[src/rtl/mema_row_sequencer.sv]
// Row sequencer for the coefficient memory: fetches one row per cluster and
// streams its elements one at a time over a valid/ready handshake.
module mema_row_sequencer #(
  parameter int number_of_clusters              = 1,
  parameter int number_of_equations_per_cluster = 9,
  parameter int element_width                   = 64,
  parameter int address_width                   = 20,
  localparam int ELEMS = 3 * number_of_equations_per_cluster - 2,
  localparam int IDXW  = (ELEMS > 1) ? $clog2(ELEMS) : 1
) (
  input  logic                             clk,
  input  logic                             rst_n,
  input  logic                             start,
  input  logic                             abort,
  output logic [address_width-1:0]         mem_address,
  input  logic [element_width*ELEMS-1:0]   mem_row,
  output logic [element_width-1:0]         elem_data,
  output logic                             elem_valid,
  input  logic                             elem_ready,
  output logic [IDXW-1:0]                  elem_index,
  output logic [address_width-1:0]         cluster_index,
  output logic                             last_element,
  output logic                             busy,
  output logic                             done
);

  localparam logic [IDXW-1:0]          LAST_ELEM    = IDXW'(ELEMS - 1);
  localparam logic [address_width-1:0] LAST_CLUSTER = address_width'(number_of_clusters - 1);

  typedef enum logic [1:0] {
    IDLE,
    FETCH,
    STREAM,
    DONE
  } state_e;

  state_e                     state_q, state_d;
  logic [address_width-1:0]   memAddress_q, memAddress_d;
  logic [address_width-1:0]   clusterIndex_q, clusterIndex_d;
  logic [IDXW-1:0]            elemIndex_q, elemIndex_d;
  logic [element_width*ELEMS-1:0] rowReg_q, rowReg_d;

  // Next-state logic: abort always wins, and the last element of a row either
  // advances to the next row's fetch or closes the pass.
  always_comb begin
    state_d        = state_q;
    memAddress_d   = memAddress_q;
    clusterIndex_d = clusterIndex_q;
    elemIndex_d    = elemIndex_q;
    rowReg_d       = rowReg_q;
    unique case (state_q)
      IDLE: begin
        if (start && !abort) begin
          state_d        = FETCH;
          memAddress_d   = '0;
          clusterIndex_d = '0;
        end
      end
      FETCH: begin
        if (abort) begin
          state_d      = IDLE;
          memAddress_d = '0;
        end else begin
          rowReg_d    = mem_row;
          elemIndex_d = '0;
          state_d     = STREAM;
        end
      end
      STREAM: begin
        if (abort) begin
          state_d      = IDLE;
          memAddress_d = '0;
        end else if (elem_ready) begin
          if (elemIndex_q == LAST_ELEM) begin
            elemIndex_d = '0;
            if (clusterIndex_q == LAST_CLUSTER) begin
              state_d      = DONE;
              memAddress_d = '0;
            end else begin
              state_d        = FETCH;
              clusterIndex_d = clusterIndex_q + address_width'(1);
              memAddress_d   = memAddress_q + address_width'(1);
            end
          end else begin
            elemIndex_d = elemIndex_q + IDXW'(1);
          end
        end
      end
      DONE: begin
        state_d = IDLE;
      end
      default: begin
        state_d = IDLE;
      end
    endcase
  end

  // State and datapath registers; reset clears everything so all outputs read zero.
  always_ff @(posedge clk or negedge rst_n) begin
    if (!rst_n) begin
      state_q        <= IDLE;
      memAddress_q   <= '0;
      clusterIndex_q <= '0;
      elemIndex_q    <= '0;
      rowReg_q       <= '0;
    end else begin
      state_q        <= state_d;
      memAddress_q   <= memAddress_d;
      clusterIndex_q <= clusterIndex_d;
      elemIndex_q    <= elemIndex_d;
      rowReg_q       <= rowReg_d;
    end
  end

  // Element selection from the held row; element 0 sits in the LSBs.
  always_comb begin
    elem_data = '0;
    for (int i = 0; i < ELEMS; i++) begin
      if (elemIndex_q == IDXW'(i)) begin
        elem_data = rowReg_q[i*element_width +: element_width];
      end
    end
  end

  assign mem_address   = memAddress_q;
  assign elem_index    = elemIndex_q;
  assign cluster_index = clusterIndex_q;
  assign elem_valid    = (state_q == STREAM);
  assign busy          = (state_q == FETCH) || (state_q == STREAM);
  assign done          = (state_q == DONE) && !abort;
  assign last_element  = elem_valid && (elemIndex_q == LAST_ELEM) &&
                         (clusterIndex_q == LAST_CLUSTER);

endmodule

[config.mk]
export PLATFORM = ihp-sg13g2
export DESIGN_NAME = mema_row_sequencer
export DESIGN_NICKNAME = d
export VERILOG_FILES = /design/src/rtl/mema_row_sequencer.sv
export SDC_FILE = /design/constraint.sdc
export NUM_CORES = 2
export LEC_CHECK = 0
export ABC_CLOCK_PERIOD_IN_PS = 2000
export BUFFER_PORTS_ARGS = -buffer_cell sg13g2_buf_2
export CAP_MARGIN = 0
export CORE_MARGIN = 25
export CORE_UTILIZATION = 40
export CTS_CLUSTER_DIAMETER = 200
export CTS_CLUSTER_SIZE = 7
export DETAILED_ROUTE_END_ITERATION = 8
export SLEW_MARGIN = 20
export SYNTH_ARGS = -nofsm -noshare
export SYNTH_HDL_FRONTEND = slang
export SYNTH_SLANG_ARGS = --single-unit
[constraint.sdc]
create_clock -name clk -period 2 [get_ports clk]
set_input_delay 0.2 -clock clk [delete_from_list [all_inputs] [get_ports clk]]
set_output_delay 0.2 -clock clk [all_outputs]
set_load 0.02 [all_outputs]
# --- Yosys cells after proc, flatten, opt, wreduce, memory -nomap -nowiden ---
# Index checks and enable logic that the tools add are counted.
word_totals:
  out_inout_bits: 113
  in_bits: 1605
  wordCells: 111
  reg_bits: 1647
op_classes:
  n_reduce_logical: 17
  n_eq_ne: 36
  bitwise_logic: 1
  mux: 49
  n_addsub: 3
ops:
  columns: ["operator", "n"]
  rows:
  - ["2-to-1 mux 64 bit", 25]
  - ["2-to-1 mux 20 bit", 10]
  - ["case mux 20 bit (3 select lines)", 1]
  - ["equality test 5 bit, second input constant", 9]
  - ["adder 20 x 1 -> 20 bit, second input constant", 2]
  - ["equality test 5 x 4 -> 1 bit, second input constant", 8]
  - ["case mux 20 bit (2 select lines)", 1]
  - ["equality test 5 x 3 -> 1 bit, second input constant", 4]
  - ["logical NOT 20 bit", 1]
  - ["2-to-1 mux 5 bit", 4]
  - ["2-to-1 mux 2 bit", 6]
  - ["equality test 5 x 2 -> 1 bit, second input constant", 2]
  - ["inequality test 2 bit, second input constant", 5]
  - ["case mux 5 bit (2 select lines)", 1]
  - ["case mux 2 bit (4 select lines)", 1]
  - ["inequality test 3 x 2 -> 1 bit, second input constant", 2]
  - ["AND reduction 6 bit", 1]
  - ["adder 5 x 1 -> 5 bit, second input constant", 1]
  - ["equality test 5 x 1 -> 1 bit, second input constant", 1]
  - ["logical NOT 5 bit", 1]
  - ["AND reduction 5 bit", 1]
  - ["equality test 2 bit, second input constant", 2]
  - ["logical AND 1 bit", 4]
  - ["inequality test 2 x 1 -> 1 bit, second input constant", 2]
  - ["10 further kinds", 11]

# --- Depth between registers and ports, before layout ---
depth:
  word_depth: 26
  depth_mapped: 11
  ltp_nobuf: 6

# --- Worst setup path after synthesis ---
# OpenSTA, ideal clock, no wires.
synth_path:
  kind: "register to output"
  from: "register elemIndex_q[3] (netlist: elem_index[3])"
  to: "output port elem_data[20]"
  n_path_buf: 5
  arrival_ps: 1285
  slack_ps: 515
  path_stages_with_launch: 11
  t_required_ps: 1800
  path_cell_list: "dfrbpq_1 -> buf_8 -> buf_8 -> and2_1 -> buf_8 -> and3_1 -> buf_4 -> buf_2 -> a22oi_1 -> and4_1 -> nand4_1"
synth_via:
  elab_chain_len: 26
  word_cells_on_any_way: 50
  cone_classes: "eq/ne: 24; mux: 25; reduce/logical: 1"
synth_rtl:
  columns: ["element", "line_no", "text"]
  rows:
  - ["start: declaration", "40", "logic [IDXW-1:0] elemIndex_q, elemIndex_d;"]
  - ["start signal: assignment", "110", "elemIndex_q <= elemIndex_d;"]
  - ["logical NOT 5 bit", "119", "if (elemIndex_q == IDXW'(i)) begin"]
  - ["2-to-1 mux 64 bit (24 in series)", "119", null]
  - ["2-to-1 mux 64 bit *", "119", null]
  - ["end: declaration", "17", "output logic [element_width-1:0] elem_data,"]
# Mark *: on every way between the ends. The rest lies on a longest branch, timed or not.

# --- Worst setup path in the final report ---
layout_path:
  from: "register elemIndex_q[1] (netlist: elem_index[1])"
  to: "output port elem_data[28]"
# The elaborated chain is that of the path after synthesis.

==> key figures <==
Run status
  – Status: complete, but fails checks
  – Violations in the final reports: fanout limit, setup timing

Finish
  – Register Area: 0.0807 mm²
  – Final instance area: 0.203 mm²
  – Layout area overhead: 50.7%
  – FILL cells: 14512
  – Multi-input gate area: 0.0458 mm²
  – Fin util: 60.5%
  – Commonest cells after routing, fill and taps aside: buf_2, dfrbpq_1, dlygate4sd3_1, mux2_1, buf_1
  – Share of cells above drive strength 1: 28.5%
  – Commonest non-fill, non-tap cell in the layout: buf_2
  – NumNets Final: 11447

Route
  – Via total after detailed routing: 74316
  – 1st-iter DRT viols: 8904
  – First-pass detailed-route iteration total: 5
  – DRC Markers: 0
  – Routed length per instance: 60.3 µm
  – Routed WL: 596000 µm
  – Antenna Nets Post-Route: 0
  – Via density: 7.52

CTS
  – CTS max path bufs: 4
  – Htree depth: 6
  – Skew-Pair Late Insertion Delay: 470 ps
  – CTS Buf Count: 317
  – Reg clk slew, reported paths: 20 ps
  – Clock Sink Count: 1647
  – TritonCTS clock tree: built
  – CTS root buffer: buf_16

Setup path
  – Worst setup EP type: primary output
  – Crit-path most repeated cell: buf_8
  – Worst R2R Path Depth: 8
  – Critical path peak fanout: 7
  – Kind of start point of the critical path: register
  – Cell-by-cell trace of the critical path: buf_2 > nand2b_2 > buf_8 > buf_8 > buf_8 > buf_1 > nor2_2 > buf_16 > buf_16 > buf_4 > buf_8 > a22oi_1 > nand4_1 > or4_1 > buf_8
  – Crit Reg-Reg Endpoint: rowReg_q[1228]
  – Critical path's largest stage delay: 260 ps
  – Worst Path Required: 1800 ps
  – R2r setup slk: 160 ps
  – Worst setup path class: reg2out
  – WP data arrival: 2290 ps
  – Reg2reg start: state_q[0]
  – CP max stage cell: or4_1

Floorplan
  – I/O pin total: 1718
  – Starting Density: 40.2%
  – Die area: 0.397 mm²
  – Core ar.: 0.335 mm²
  – Row count: 153
  – Die X-Extent: 630 µm
  – Die Y-Extent: 630 µm
  – Tapcell Cnt: 0

Power and ir drop
  – Max rail drop VDD: 18.7 mV
  – Total chip power: 113 mW
  – Pleak: 10800 nW
  – PD cells: 559 mW/mm²

Synthesis
  – Syn_nets: 6960
  – Complex-gate fraction of the synthesized area: 6.31%
  – YS warnings: 1
  – Netlist Area Pre-Place: 0.135 mm²
  – Largest family of logic cells by synthesized area: multiplexers
  – Synth Flop Type: dfrbpq_1
  – FF+latch count, synth: 1647
  – Yosys cell types: 34
  – XOR/XNOR share of the synthesized area: 0%
  – Mux cell area share after synthesis: 21.3%
  – Post-synthesis simple-gate area fraction: 6.22%
  – Register area share after synthesis: 60.0%
  – Avg Inst Size Synth: 25.1 µm²
  – Post-synthesis cell count: 5355

Flow run
  – Max-cap violations: 0

STA
  – Final Cycle Share: 125%
  – Final worst slack: -495 ps
  – Worst-Margin Slew: 483 ps
  – Slew Viols, Final: 0
  – RSZ-0062 raised after global routing: yes
  – Hold Slack: 286 ps
  – Fin crit period: 2490 ps
  – Max-fanout violation count: 1
  – Max-Slew Margin vs Limit: 80.7%
  – Fmax: 401 MHz
  – Hold Vio Cnt, Final: 0
  – Setup violations, final: 64
  – Fin Clk Skew: 14.3 ps

Placed design
  – Placed cell areas: 0.155 mm²
  – HPWL Detailed: 425000 µm
  – Gpl congestion: 0.674
  – Number of port buffers: 1717

Min path
  – Worst Min Path Start: mem_row[1009]
  – Hold path depth: 4
  – WHS Endpoint: rowReg_q[1009]
  – Hold Path Class: in2reg

Global route
  – Initial antenna violation count: 34
  – Vias in the first global route: 71959
  – First-pass GRT wire length: 768000 µm
  – Pin count of the biggest net entering global routing: 17
  – Total congestion overflow: 0
  – Total GRT Usage: 18.2%
area by class of cell:
type                       instances  share of cell area [%]
clock inverter                     2                 0.00805
timing repair buffer            4661                    29.9
multi-input combinational       3160                    22.6
antenna                           22                  0.0590
clock buffer                     337                    7.54
inverter                          55                   0.162
sequential                      1647                    39.8
critical path: cells and delay by family (launching register included):
| kind | cells | cell delay (ps) |
|---|---|---|
| simple gates | 4 | 590 |
| compound gates | 1 | 170 |
| flops | 1 | 210 |
| buf+inv | 10 | 850 |
registers in the layout, indices dropped and copies added, names as in the netlist:
register,cells
state_q,2
elem_index,5
mem_address,20
rowReg_q,1600
cluster_index,20
routing by layer:
layer / GRT usage, % / wire length (µm) / up-vias
Metal5: 0.468 / 5810 / -
Metal4: 4.12 / 71000 / 326
Metal3: 27.6 / 247000 / 6136
Metal2: 42.4 / 272000 / 37244
Metal1: - / - / 30610
synthesized netlist by cell type, types with 16 or more instances:
master | instances | area (µm²)
a21o_1 | 16 | 203
nor2_1 | 33 | 240
and3_1 | 31 | 394
buf_1 | 27 | 196
or4_1 | 30 | 435
mux2_1 | 1580 | 28700
a221oi_1 | 38 | 552
o21ai_1 | 64 | 581
nor4_1 | 20 | 218
or3_1 | 35 | 445
nor3_1 | 51 | 463
and2_1 | 24 | 218
and4_1 | 64 | 929
nand4_1 | 245 | 2670
dfrbpq_1 | 1647 | 80700
nand2_1 | 109 | 791
buf_2 | 130 | 1180
a22oi_1 | 650 | 7050
buf_8 | 198 | 4670
inv_1 | 53 | 288
nand3_1 | 117 | 1060
buf_4 | 138 | 2000
power breakdown:
part / internal (mW) / switching (mW)
clock: 24.5 / 12.0
combinational: 9.43 / 6.46
sequential: 56.2 / 4.71
total: 90.2 / 23.2
worst max-delay path by stage:
| stage | startpoint | to | cells past startpoint | slack [ps] |
|---|---|---|---|---|
| floorplan | elem_index[3] | elem_data[20] | 10 | 520 |
| global placement | elem_index[2] | elem_data[11] | 10 | -250 |
| detailed placement | elem_index[2] | elem_data[41] | 10 | -250 |
| CTS | elem_index[1] | elem_data[41] | 9 | -640 |
| global route | elem_index[4] | elem_data[41] | 9 | -690 |
| finish | elem_index[1] | elem_data[28] | 15 | -490 |
logic make-up after synthesis:
logic type             after synthesis
buffers and inverters              548
AND/OR/NAND/NOR                    801
AO/OA/AOI/OAI                      779
flip-flops                        1647
multiplexers                      1580
per-stage QoR:
stage          setup TNS, ps  cells  worst slack [ps]
2_1_floorplan              0   5355               515
3_3_place_gp           -2590   7763              -253
3_5_place_dp           -2260   7768              -250
5_1_grt               -37250   9884              -694
6_report              -21360   9884              -495
4_1_cts               -30010   9801              -643
timing repair:
| item | 4_1_cts | 5_1_grt |
|---|---|---|
| setup buffers | 96 | 87 |
| pin swaps | 210 | 251 |
| endpoints found under the setup margin | 65 | 65 |
| endpoints found under the hold margin | 1602 | 0 |
| gates resized for setup | 326 | 286 |
| hold buffers | 1602 | 0 |
No activity file was read; power rests on OpenSTA's default activity.
